## src/rtl/time_set_ctrl.sv

```systemverilog
// Time-setting controller for the digital clock.
// Synchronises and debounces the MODE and INC buttons, runs the RUN -> SET_HR -> SET_MIN
// session, auto-repeats a held INC, and hands the edited time to the clock counter as a
// one-cycle load pulse. Also drives the blink enables for the display multiplexer.
module time_set_ctrl #(
    parameter int unsigned DEBOUNCE_CYCLES = 1000000,
    parameter int unsigned REPEAT_CYCLES   = 50000000,
    parameter int unsigned BLINK_W         = 26
) (
    input  logic       i_clock,
    input  logic       i_rst,
    input  logic       i_btn_mode,
    input  logic       i_btn_inc,
    input  logic [4:0] i_cur_hr,
    input  logic [5:0] i_cur_min,
    output logic [4:0] o_set_hr,
    output logic [5:0] o_set_min,
    output logic       o_load,
    output logic       o_editing,
    output logic       o_blink_hr,
    output logic       o_blink_min
);

    localparam int unsigned DB_W  = (DEBOUNCE_CYCLES > 1) ? $clog2(DEBOUNCE_CYCLES) : 1;
    localparam int unsigned REP_W = (REPEAT_CYCLES > 1) ? $clog2(REPEAT_CYCLES) : 1;
    localparam logic [DB_W-1:0]  DB_MAX  = DB_W'(DEBOUNCE_CYCLES - 1);
    localparam logic [REP_W-1:0] REP_MAX = REP_W'(REPEAT_CYCLES - 1);

    typedef enum logic [1:0] {
        StRun    = 2'd0,
        StSetHr  = 2'd1,
        StSetMin = 2'd2
    } state_e;

    // Button bit 0 = MODE, bit 1 = INC.
    logic [1:0]         r_sync1;
    logic [1:0]         r_sync2;
    logic [1:0]         r_db;
    logic [1:0]         r_db_prev;
    logic [1:0]         r_press;
    logic [DB_W-1:0]    r_db_cnt [2];
    logic [REP_W-1:0]   r_rep_cnt;
    logic               r_rep;
    logic [BLINK_W-1:0] r_blink_cnt;
    state_e             r_state;
    logic [4:0]         r_set_hr;
    logic [5:0]         r_set_min;
    logic               r_load;
    logic               r_editing;
    logic               w_inc_evt;

    // Two-flop synchronisers for both raw buttons.
    always_ff @(posedge i_clock) begin
        if (i_rst) begin
            r_sync1 <= '0;
            r_sync2 <= '0;
        end else begin
            r_sync1 <= {i_btn_inc, i_btn_mode};
            r_sync2 <= r_sync1;
        end
    end

    // Debounce each button and register a one-cycle pulse on the debounced rising edge.
    always_ff @(posedge i_clock) begin
        if (i_rst) begin
            r_db      <= '0;
            r_db_prev <= '0;
            r_press   <= '0;
            for (int i = 0; i < 2; i++) begin
                r_db_cnt[i] <= '0;
            end
        end else begin
            for (int i = 0; i < 2; i++) begin
                r_db_prev[i] <= r_db[i];
                r_press[i]   <= r_db[i] & ~r_db_prev[i];
                if (r_sync2[i] == r_db[i]) begin
                    r_db_cnt[i] <= '0;
                end else if (r_db_cnt[i] == DB_MAX) begin
                    r_db[i]     <= r_sync2[i];
                    r_db_cnt[i] <= '0;
                end else begin
                    r_db_cnt[i] <= r_db_cnt[i] + 1'b1;
                end
            end
        end
    end

    // Auto-repeat for a held INC while editing; a mode pulse means the state is changing.
    always_ff @(posedge i_clock) begin
        if (i_rst) begin
            r_rep_cnt <= '0;
            r_rep     <= 1'b0;
        end else begin
            r_rep <= 1'b0;
            if (!r_db[1] || (r_state == StRun) || r_press[0]) begin
                r_rep_cnt <= '0;
            end else if (r_rep_cnt == REP_MAX) begin
                r_rep_cnt <= '0;
                r_rep     <= 1'b1;
            end else begin
                r_rep_cnt <= r_rep_cnt + 1'b1;
            end
        end
    end

    // Free-running blink counter; its MSB is the blink phase.
    always_ff @(posedge i_clock) begin
        if (i_rst) begin
            r_blink_cnt <= '0;
        end else begin
            r_blink_cnt <= r_blink_cnt + 1'b1;
        end
    end

    assign w_inc_evt = r_press[1] | r_rep;

    // Session FSM with registered outputs; a mode pulse always beats a coincident inc.
    always_ff @(posedge i_clock) begin
        if (i_rst) begin
            r_state   <= StRun;
            r_set_hr  <= '0;
            r_set_min <= '0;
            r_load    <= 1'b0;
            r_editing <= 1'b0;
        end else begin
            r_load <= 1'b0;
            case (r_state)
                StRun: begin
                    if (r_press[0]) begin
                        r_set_hr  <= i_cur_hr;
                        r_set_min <= i_cur_min;
                        r_state   <= StSetHr;
                        r_editing <= 1'b1;
                    end
                end
                StSetHr: begin
                    if (r_press[0]) begin
                        r_state <= StSetMin;
                    end else if (w_inc_evt) begin
                        r_set_hr <= (r_set_hr == 5'd23) ? 5'd0 : r_set_hr + 5'd1;
                    end
                end
                StSetMin: begin
                    if (r_press[0]) begin
                        r_state   <= StRun;
                        r_load    <= 1'b1;
                        r_editing <= 1'b0;
                    end else if (w_inc_evt) begin
                        r_set_min <= (r_set_min == 6'd59) ? 6'd0 : r_set_min + 6'd1;
                    end
                end
                default: begin
                    r_state   <= StRun;
                    r_editing <= 1'b0;
                end
            endcase
        end
    end

    assign o_set_hr    = r_set_hr;
    assign o_set_min   = r_set_min;
    assign o_load      = r_load;
    assign o_editing   = r_editing;
    assign o_blink_hr  = (r_state == StSetHr) & r_blink_cnt[BLINK_W-1];
    assign o_blink_min = (r_state == StSetMin) & r_blink_cnt[BLINK_W-1];

endmodule

```

## config.mk

```make
export PLATFORM = ihp-sg13g2
export DESIGN_NAME = time_set_ctrl
export DESIGN_NICKNAME = d
export VERILOG_FILES = /design/src/rtl/time_set_ctrl.sv
export SDC_FILE = /design/constraint.sdc
export NUM_CORES = 1
export LEC_CHECK = 0
export BUFFER_PORTS_ARGS = -buffer_cell sg13g2_buf_2
export CAP_MARGIN = 20
export CORE_UTILIZATION = 35
export CTS_CLUSTER_SIZE = 7
export DETAILED_ROUTE_END_ITERATION = 8
export GPL_ROUTABILITY_DRIVEN = 0
export PLACE_DENSITY = 0.53
export SLEW_MARGIN = 20
export SYNTH_ARGS = -nofsm -noshare
export SYNTH_HDL_FRONTEND = slang
export SYNTH_SLANG_ARGS = --single-unit
```

## constraint.sdc

```tcl
create_clock -name i_clock -period 1.45 [get_ports i_clock]
set_input_delay 0.0725 -clock i_clock [delete_from_list [all_inputs] [get_ports i_clock]]
set_output_delay 0.0725 -clock i_clock [all_outputs]
set_load 0.1 [all_outputs]
```

# ---- Word level (Yosys, flattened, before mapping)
# Memories as Yosys holds them, arrays and structs flattened.
# Cells that the tools add are included.
dict set report totals {
  register_bits 78
  ramBits 40
  inputBits 15
  out_inout_bits 15
  word_cells 118
  mem_count 1
}
# memory depth width rd rd_clocked_by_memory_dff write_ports line_no
set memory_table {}
lappend memory_table {r_db_cnt 2 20 2 0 2 41} ;# logic [DB_W-1:0] r_db_cnt [2];
dict set report classes {
  add_sub_neg 6
  eq_ne 16
  mux 49
  bitwise_logic 17
  reduce_logical 15
}
# cell count
set ops {}
lappend ops {{2-to-1 mux 20 bit} 6}
lappend ops {{adder 26 x 1 -> 26 bit, second input constant} 2}
lappend ops {{adder 20 x 1 -> 20 bit, second input constant} 2}
lappend ops {{equality test 20 bit, second input constant} 2}
lappend ops {{2-to-1 mux 1 bit} 28}
lappend ops {{equality test 26 bit, second input constant} 1}
lappend ops {{2-to-1 mux 6 bit} 4}
lappend ops {{2-to-1 mux 5 bit} 4}
lappend ops {{!= test 2 bit, second input constant} 7}
lappend ops {{case mux 6 bit (2 select lines)} 1}
lappend ops {{case mux 5 bit (2 select lines)} 1}
lappend ops {{AND reduction 4 bit} 2}
lappend ops {{bitwise OR 1 bit} 7}
lappend ops {{adder 6 x 1 -> 6 bit, second input constant} 1}
lappend ops {{equality test 6 bit, second input constant} 1}
lappend ops {{2-to-1 mux 2 bit} 3}
lappend ops {{inverter 1 bit} 6}
lappend ops {{case mux 2 bit (3 select lines)} 1}
lappend ops {{AND reduction 3 bit} 2}
lappend ops {{adder 5 x 1 -> 5 bit, second input constant} 1}
lappend ops {{equality test 5 bit, second input constant} 1}
lappend ops {{AND 1 bit} 4}
lappend ops {{AND reduction 2 bit} 2}
lappend ops {{nonzero test 2 bit} 2}
lappend ops {{9 further kinds} 12}

# ---- Logic depth before layout (Yosys ltp)
# Gate-level depths: netlist (run 1).
dict set report logic_depth {
  depth_word 7
  mapped_depth 8
  depth_no_buf 5
}

# ---- Worst setup path before layout (run 1)
# OpenSTA, ideal clock, no wires.
dict set report synth_path {
  path_kind {reg2reg}
  from {register r_set_hr[0], in the netlist o_set_hr[0]}
  to {register r_set_hr[3], in the netlist o_set_hr[3]}
  setup_time_ns 0.120
  arrival_ns 1.083
  t_required_ns 1.330
  path_slack_ns 0.246
  stages_incl_launch_ff 6
  path_buffers 0
  period_less_slack_ns 1.204
  path_cell_list {dfrbpq_1 > nand2_1 > nor4_1 > a22oi_1 > nor3_1 > a21o_1}
}
dict set report synth_via {
  elab_chain_cells 5
  word_cells_on_any_way 6
  classes_between {1 x add/sub; 1 x eq/ne; 4 x mux}
}
# item line_no
set synth_rtl {}
lappend synth_rtl {{from (decl)} 46} ;# logic [4:0] r_set_hr;
lappend synth_rtl {{from (signal assigned)} 130} ;# r_set_hr <= i_cur_hr;
lappend synth_rtl {{from (signal assigned)} 140} ;# r_set_hr <= (r_set_hr == 5'd23) ? 5'd0 : r_set_hr + 5'd1;
lappend synth_rtl {{adder 5 x 1 -> 5 bit / equality test 5 bit (equally long branches)} 140}
lappend synth_rtl {{2-to-1 mux 5 bit *} 140}
lappend synth_rtl {{2-to-1 mux 5 bit *} 139} ;# end else if (w_inc_evt) begin
lappend synth_rtl {{2-to-1 mux 5 bit *} 137} ;# if (r_press[0]) begin
lappend synth_rtl {{case mux 5 bit (2 select lines) *} 127} ;# case (r_state)
# Mark *: on every way between the ends. The rest lies on a longest branch, timed or not. The select of a mux whose other input is x is not followed.
# A chain may end at the register's enable or synchronous reset.

==> metrics.yaml, run 1 <==
synth:
  syn_inst: 607
  yosys_warnings: 1
  syn_area_um2: 10600
  synth_area_per_cell_um2: 17.5
  synth.ff_latch_count: 118
  synthDistinctLibCells: 31
  seq_area_frac_synth_pct: 54.4
clock_network:
  cts_tree: "done"
  numCtsBuffers: 49
  clock_sinks: 118
  cts_htree_levels: 5
  clock-root-buffer: "buf_8"
  path_clk_slew_ns: 0.02
  clk_latency_ns: 0.36
  cts_buffer_depth: 3
hold_path:
  hold_path_class: "flop to flop"
  min_from: "r_db_prev[0]"
timing:
  tns_ns: 0
  hold_viol_final: 0
  relSlewSlack_pct: 89.4
  fin_skew_ns: 0.00417
  drv_fanout: 1
  rsz0062_at_grt: "false"
  finalSetupViolCount: 0
  fmax_mhz: 765
  tightest_slew_ns: 0.266
  post-route-period-util_pct: 90.1
  fin_crit_ns: 1.31
  finalMaxSlewViolations: 0
power:
  power_density_nw_per_um2: 670
  ir_drop_v: 0.0132
  cellLeakagePower_uw: 1.07
finish:
  nNetsFinal: 836
  seq_area_um2: 5780
  n_antenna_cell: 0
  fin_util_pct: 46.0
  multi_input_area_um2: 4430
  drive_above_1_share_pct: 11.6
  area_delta_synth_final_pct: 28.2
  fillers: 1747
drt:
  first_iter_violations: 190
  dr_wl_metal3_um: 6150
  wl_metal4_um: 312
  drtPass1Iterations: 4
  detail-route-antenna-nets: 0
  wl_per_cell_um: 19.1
  via_count: 4385
  post_drt_via_cell_ratio: 5.29
  wl_um: 15800
  drc: 0
  wl_metal2_um: 9380
die:
  taps: 0
  ios: 30
  start_util_pct: 35.9
  num_rows: 45
  core_um2: 29600
  dieArea_um2: 43800
  fp.dieW_um: 209
  die_h_um: 209
critical_path:
  rr_worst_depth: 6
  startpoint_type: "flop"
  r2r-start: "r_db_cnt[0][0]"
  cp-end-kind: "flop"
  r2r_slack_ns: 0.14
  startpoint: "r_db_cnt[0][0]"
  r2r_end: "r_db_cnt[0][18]"
  endpoint: "r_db_cnt[0][18]"
  critical_path_peak_fanout: 5
  cp.required_ns: 1.69
  worstPathArrival_ns: 1.55
  worst-setup-path-type: "flop to flop"
global_route:
  metal2_usage_pct: 13.3
  grt_use_metal3_pct: 7.51
  top_usage_layer: "Metal2"
  metal4_usage_pct: 0.161
  grt-ovfl-total: 0
  grt_max_degree: 17
  grt_first_pass_wirelength_um: 26800
  track_usage_pct: 5.08
  antenna_found_initial: 0
  first_global_vias: 4528
placed_design:
  port_buffers: 29
  dpl.hpwl_um: 11400
run_status:
  status: "complete, but fails checks"
  violations: "fanout limit"
job:
  cap_violations: 0
## flip-flops by register name, indices dropped and copies added (netlist names)
register	flops
r_sync2	2
r_state	2
o_set_min	6
r_rep_cnt	26
r_db	2
o_load	1
r_rep	1
o_set_hr	5
r_blink_cnt	26
r_sync1	2
r_db_cnt	40
o_editing	1
r_press	2
r_db_prev	2
## kinds of logic (layout without fill, tap and decap cells)
kind of cell | count (synthesis) | after routing | share of synthesized area [%]
AOI/OAI and AO/OA | 46 | 46 | 4.34
xor gates and xnor gates | 86 | 86 | 11.8
buffers and inverters | 57 | 162 | 4.00
DFF | 118 | 118 | 54.4
muxes | 2 | 2 | 0.342
other | 1 | 118 | 0.0684
and+or+nand+nor | 297 | 297 | 25.1
## cell type report
cell class / count / area share (%)
Sequential cell: 118 / 42.5
Multi-Input combinational cell: 431 / 32.5
Clock inverter: 10 / 0.400
Clock buffer: 49 / 11.1
Tie cell: 118 / 6.29
Timing Repair Buffer: 81 / 6.39
Inverter: 22 / 0.880
## power breakdown
group	internal (uW)	switching, uW	total [uW]
logic	54.9	79.5	134
clock network	3280	1260	4540
registers	4430	9.72	4440
total	7770	1350	9120
## cell usage after synthesis
| library cell | instances | share of area (%) |
|---|---|---|
| nand2_1 | 37 | 2.5 |
| a22oi_1 | 3 | 0.31 |
| or3_1 | 3 | 0.36 |
| nor4_2 | 4 | 0.82 |
| xnor2_1 | 42 | 5.7 |
| nand4_1 | 36 | 3.7 |
| mux2_1 | 2 | 0.34 |
| a21oi_2 | 1 | 0.14 |
| buf_4 | 2 | 0.27 |
| buf_2 | 11 | 0.94 |
| nand3_1 | 23 | 2.0 |
| dfrbpq_1 | 118 | 54 |
| inv_1 | 22 | 1.1 |
| and4_1 | 7 | 0.96 |
| a21oi_1 | 19 | 1.6 |
| or2_1 | 2 | 0.17 |
| nor3_2 | 1 | 0.15 |
| buf_1 | 21 | 1.4 |
| nor4_1 | 9 | 0.92 |
| and3_1 | 11 | 1.3 |
| and2_1 | 8 | 0.68 |
| nor2b_1 | 17 | 1.5 |
| o21ai_1 | 16 | 1.4 |
| nand2b_1 | 15 | 1.3 |
| a221oi_1 | 4 | 0.55 |
| a21o_1 | 3 | 0.36 |
| tiehi | 1 | 0.068 |
| nor3_1 | 16 | 1.4 |
| buf_8 | 1 | 0.22 |
| xor2_1 | 44 | 6.0 |
| nor2_1 | 108 | 7.4 |
## worst max-delay path, cell delays in order, from the launching register on
cell	delay, ns
dfrbpq_1	0.22
nand4_1	0.13
buf_4	0.11
nor4_2	0.26
nand3_1	0.21
or3_1	0.18
a21oi_2	0.07
## per-stage QoR
step                      std cells  total power, uW  worst slack [ns]  hold WS (ns)  area (um^2)
final                           829             9120             0.144         0.225        13600
after CTS                       825             9200            0.0232         0.226        13600
after detailed placement        751             4580            0.0496         0.222        11700
after global placement          751             4580            0.0616         0.218        11700
after floorplan                 724             4550             0.246         0.163        11500
after global routing            829             9390            0.0135         0.233        13600
## repair_timing
action | 4_1_cts | 5_1_grt
hold buffers | 15 | 0
pin swaps | 0 | 2
endpoints found under the setup margin | 1 | 39
gates resized for setup | 1 | 3
endpoints found under the hold margin | 17 | 0
setup buffers | 0 | 4
## cells in the final DEF, fill, tap and decap left out, types with 16 or more instances in the layout
master / netlist / layout
a21oi_1: 19 / 19
buf_1: 21 / 29
buf_16: 0 / 16
buf_2: 11 / 31
buf_8: 1 / 38
dfrbpq_1: 118 / 118
inv_1: 22 / 32
nand2_1: 37 / 37
nand3_1: 23 / 23
nand4_1: 36 / 36
nor2_1: 108 / 108
o21ai_1: 16 / 16
tiehi: 1 / 118
xnor2_1: 42 / 42
xor2_1: 44 / 44
## how the worst min path moves through the flow
stage                      end  slack, ns  cells past startpoint
floorplan           r_sync1[0]       0.16                      1
CTS                 r_sync1[1]       0.23                      3
finish              r_press[0]       0.23                      1
global route        r_sync1[1]       0.23                      3
global placement    r_press[0]       0.22                      1
detailed placement  r_press[0]       0.22                      1
## per-layer routing
layer   share of wire (%)  up-vias
Metal3                 39       43
Metal5                  0        -
Metal4                2.0        0
Metal2                 59     1897
Metal1                  -     2445
Note: power is estimated with default switching activity, not from simulation.
==> run 2, diff against run 1 <==
==> constraint.sdc (replaced) <==
create_clock -name i_clock -period 1.45 [get_ports i_clock]
set_input_delay 0.29 -clock i_clock [delete_from_list [all_inputs] [get_ports i_clock]]
set_output_delay 0.29 -clock i_clock [all_outputs]
set_load 0.1 [all_outputs]
==> run 2 against run 1 <==
Effect of this change:
- largest cell class unchanged
- highest routed layer unchanged
- clock power hardly changed
- final cell count is 1.4% lower
- global-route usage is 0.068 points lower
- worst setup slack worse by 0.056 ns
- final area is 1.7% lower
- via count is 0.78% lower
- sequential share of layout area is 0.73 points higher
- clock-buffer cell count stayed put
- die area stayed put
- clock skew is 0.012 ns higher
- maximum frequency is 4.1% lower
- first-iteration DRC count is 11% lower
- the flow still finishes with violations (fanout limit)
- critical path type is now flop to output port
==> metrics.yaml, run 2 (synthesis gave the netlist of run 1 again) <==
timing:
  rsz0062_at_grt: "false"
  fmax_mhz: 734  # -4.1%
  finalSetupViolCount: 0  # unchanged
  tightest_slew_ns: 0.333  # +0.0673 ns
  fin_skew_ns: 0.0157  # +0.0115 ns
  hold_viol_final: 0  # unchanged
  relSlewSlack_pct: 86.7  # -2.7 points
  finalMaxSlewViolations: 0  # unchanged
  drv_fanout: 1  # unchanged
  tns_ns: 0  # unchanged
  worst_slack_ns: 0.0879  # -0.0558 ns
  post-route-period-util_pct: 93.9  # +3.8 points
  fin_hold_ws_ns: 0.0698  # -0.155 ns
  fin_crit_ns: 1.36  # +0.0558 ns
die:
  num_rows: 45  # unchanged
  taps: 0  # unchanged
  fp.dieW_um: 209  # unchanged
  ios: 30  # unchanged
  die_h_um: 209  # unchanged
  core_um2: 29600  # unchanged
  start_util_pct: 35.9  # unchanged
  dieArea_um2: 43800  # unchanged
global_route:
  grt_max_degree: 17  # unchanged
  track_usage_pct: 5.01  # -0.068 points
  first_global_vias: 4459  # -1.5%
  grt-ovfl-total: 0  # unchanged
  grt_first_pass_wirelength_um: 26000  # -2.8%
  antenna_found_initial: 0  # unchanged
placed_design:
  place_area_um2: 11700  # about the same
  dpl.hpwl_um: 11400  # -0.54%
  port_buffers: 29  # unchanged
  dp_slack_ns: 0.0680  # +0.0184 ns
critical_path:
  cp.required_ns: 1.16  # -0.53 ns
  critical_path_peak_fanout: 7  # +2
  cp-end-kind: "output port"
  worstPathArrival_ns: 1.07  # -0.48 ns
  worst-setup-path-type: "flop to output port"
  startpoint_type: "flop"
job:
  cap_violations: 0  # unchanged
finish:
  drive_above_1_share_pct: 11.6  # +0.048 points
  area_delta_synth_final_pct: 26.0
  nNetsFinal: 824  # -1.4%
  top_register: "r_db_cnt"
  n_antenna_cell: 0  # unchanged
  layout_common_cells: "118 x dfrbpq_1, 118 x tiehi, 108 x nor2_1, 44 x xor2_1, 42 x xnor2_1"
  largest_register_ff_count: 40  # unchanged
  top_regs: "r_db_cnt x40, r_blink_cnt x26, r_rep_cnt x26"
  final_cell_area_um2: 13400  # -1.7%
clock_network:
  clock_sinks: 118  # unchanged
  numCtsBuffers: 49  # unchanged
  cts_buffer_depth: 3  # unchanged
  clk_latency_ns: 0.38  # +0.02 ns
  cts_tree: "done"
  clock-root-buffer: "buf_8"
  cts_htree_levels: 5  # unchanged
  path_clk_slew_ns: 0.02  # about the same
drt:
  wl_metal4_um: 362  # +16%
  via_count: 4351  # -0.78%
  wl_per_cell_um: 19.2  # +0.24%
  first_iter_violations: 169  # -11%
  top_layer: "Metal4"
  dr_wl_metal3_um: 6110  # -0.68%
  drtPass1Iterations: 4  # unchanged
  drc: 0  # unchanged
  wl_um: 15600  # -1.2%
  post_drt_via_cell_ratio: 5.33  # +0.68%
  wl_metal2_um: 9180  # -2.1%
  detail-route-antenna-nets: 0  # unchanged
hold_path:
  hold_path_class: "primary input to flop"
run_status:
  status: "complete, but fails checks"
  violations: "fanout limit"
power:
  cellLeakagePower_uw: 1.08  # +0.56%
  power_density_nw_per_um2: 681  # +1.6%
  ir_drop_v: 0.0125  # -4.7%
## run 2: cell type report
type / count / area (um^2)
fill: 1780 / 16200
sequential: 118 / 5780
multi-input combinational: 431 / 4430
clock buffer: 49 / 1500
tie: 118 / 856
timing repair buffer: 69 / 633
inverter: 22 / 120
clock inverter: 10 / 54.4
## run 2: timing repair
action                     in CTS  in global routing
pin swaps                       0                  2
resized for setup               4                  4
setup endpoints to repair       2                 59
setup buffers                   0                  3
hold buffers                    0                  0
gates cloned                    0                  0
## run 2: final timing paths
| kind | slack [ns] | cells after the start | endpoint | startpoint |
|---|---|---|---|---|
| max | 0.09 | 3 | o_blink_min | r_state[1] |
| min | 0.07 | 2 | r_sync1[1] | i_btn_inc |
| max reg2reg | 0.13 | 8 | r_db[1] | r_db_cnt[1][0] |
| min reg2reg | 0.23 | 1 | r_press[1] | r_db_prev[1] |
## run 2: worst max-delay path, cell delays in order (launching register included)
cell,delay (ns)
dfrbpq_1,0.23
nor2b_2,0.18
and2_1,0.13
buf_4,0.17
## run 2: power by group
part,switching [uW],internal [uW]
clock,1270,3280
combinational,76.2,32.1
sequential,8.34,4430
total,1360,7750
## run 2: stage by stage
step / cells / utilization [%] / total power (uW)
2_1_floorplan: 724 / - / 4550
3_3_place_gp: 755 / 39.7 / 4580
3_5_place_dp: 755 / 39.7 / 4580
4_1_cts: 814 / 45.1 / 9180
5_1_grt: 817 / 45.3 / 9390
6_report: 817 / 45.3 / 9110
## run 2: layer usage
| layer | up-vias | track usage [%] |
|---|---|---|
| Metal2 | 1855 | 13.0 |
| Metal5 | - | 0 |
| Metal1 | 2430 | - |
| Metal4 | 0 | 0.311 |
| Metal3 | 66 | 7.41 |
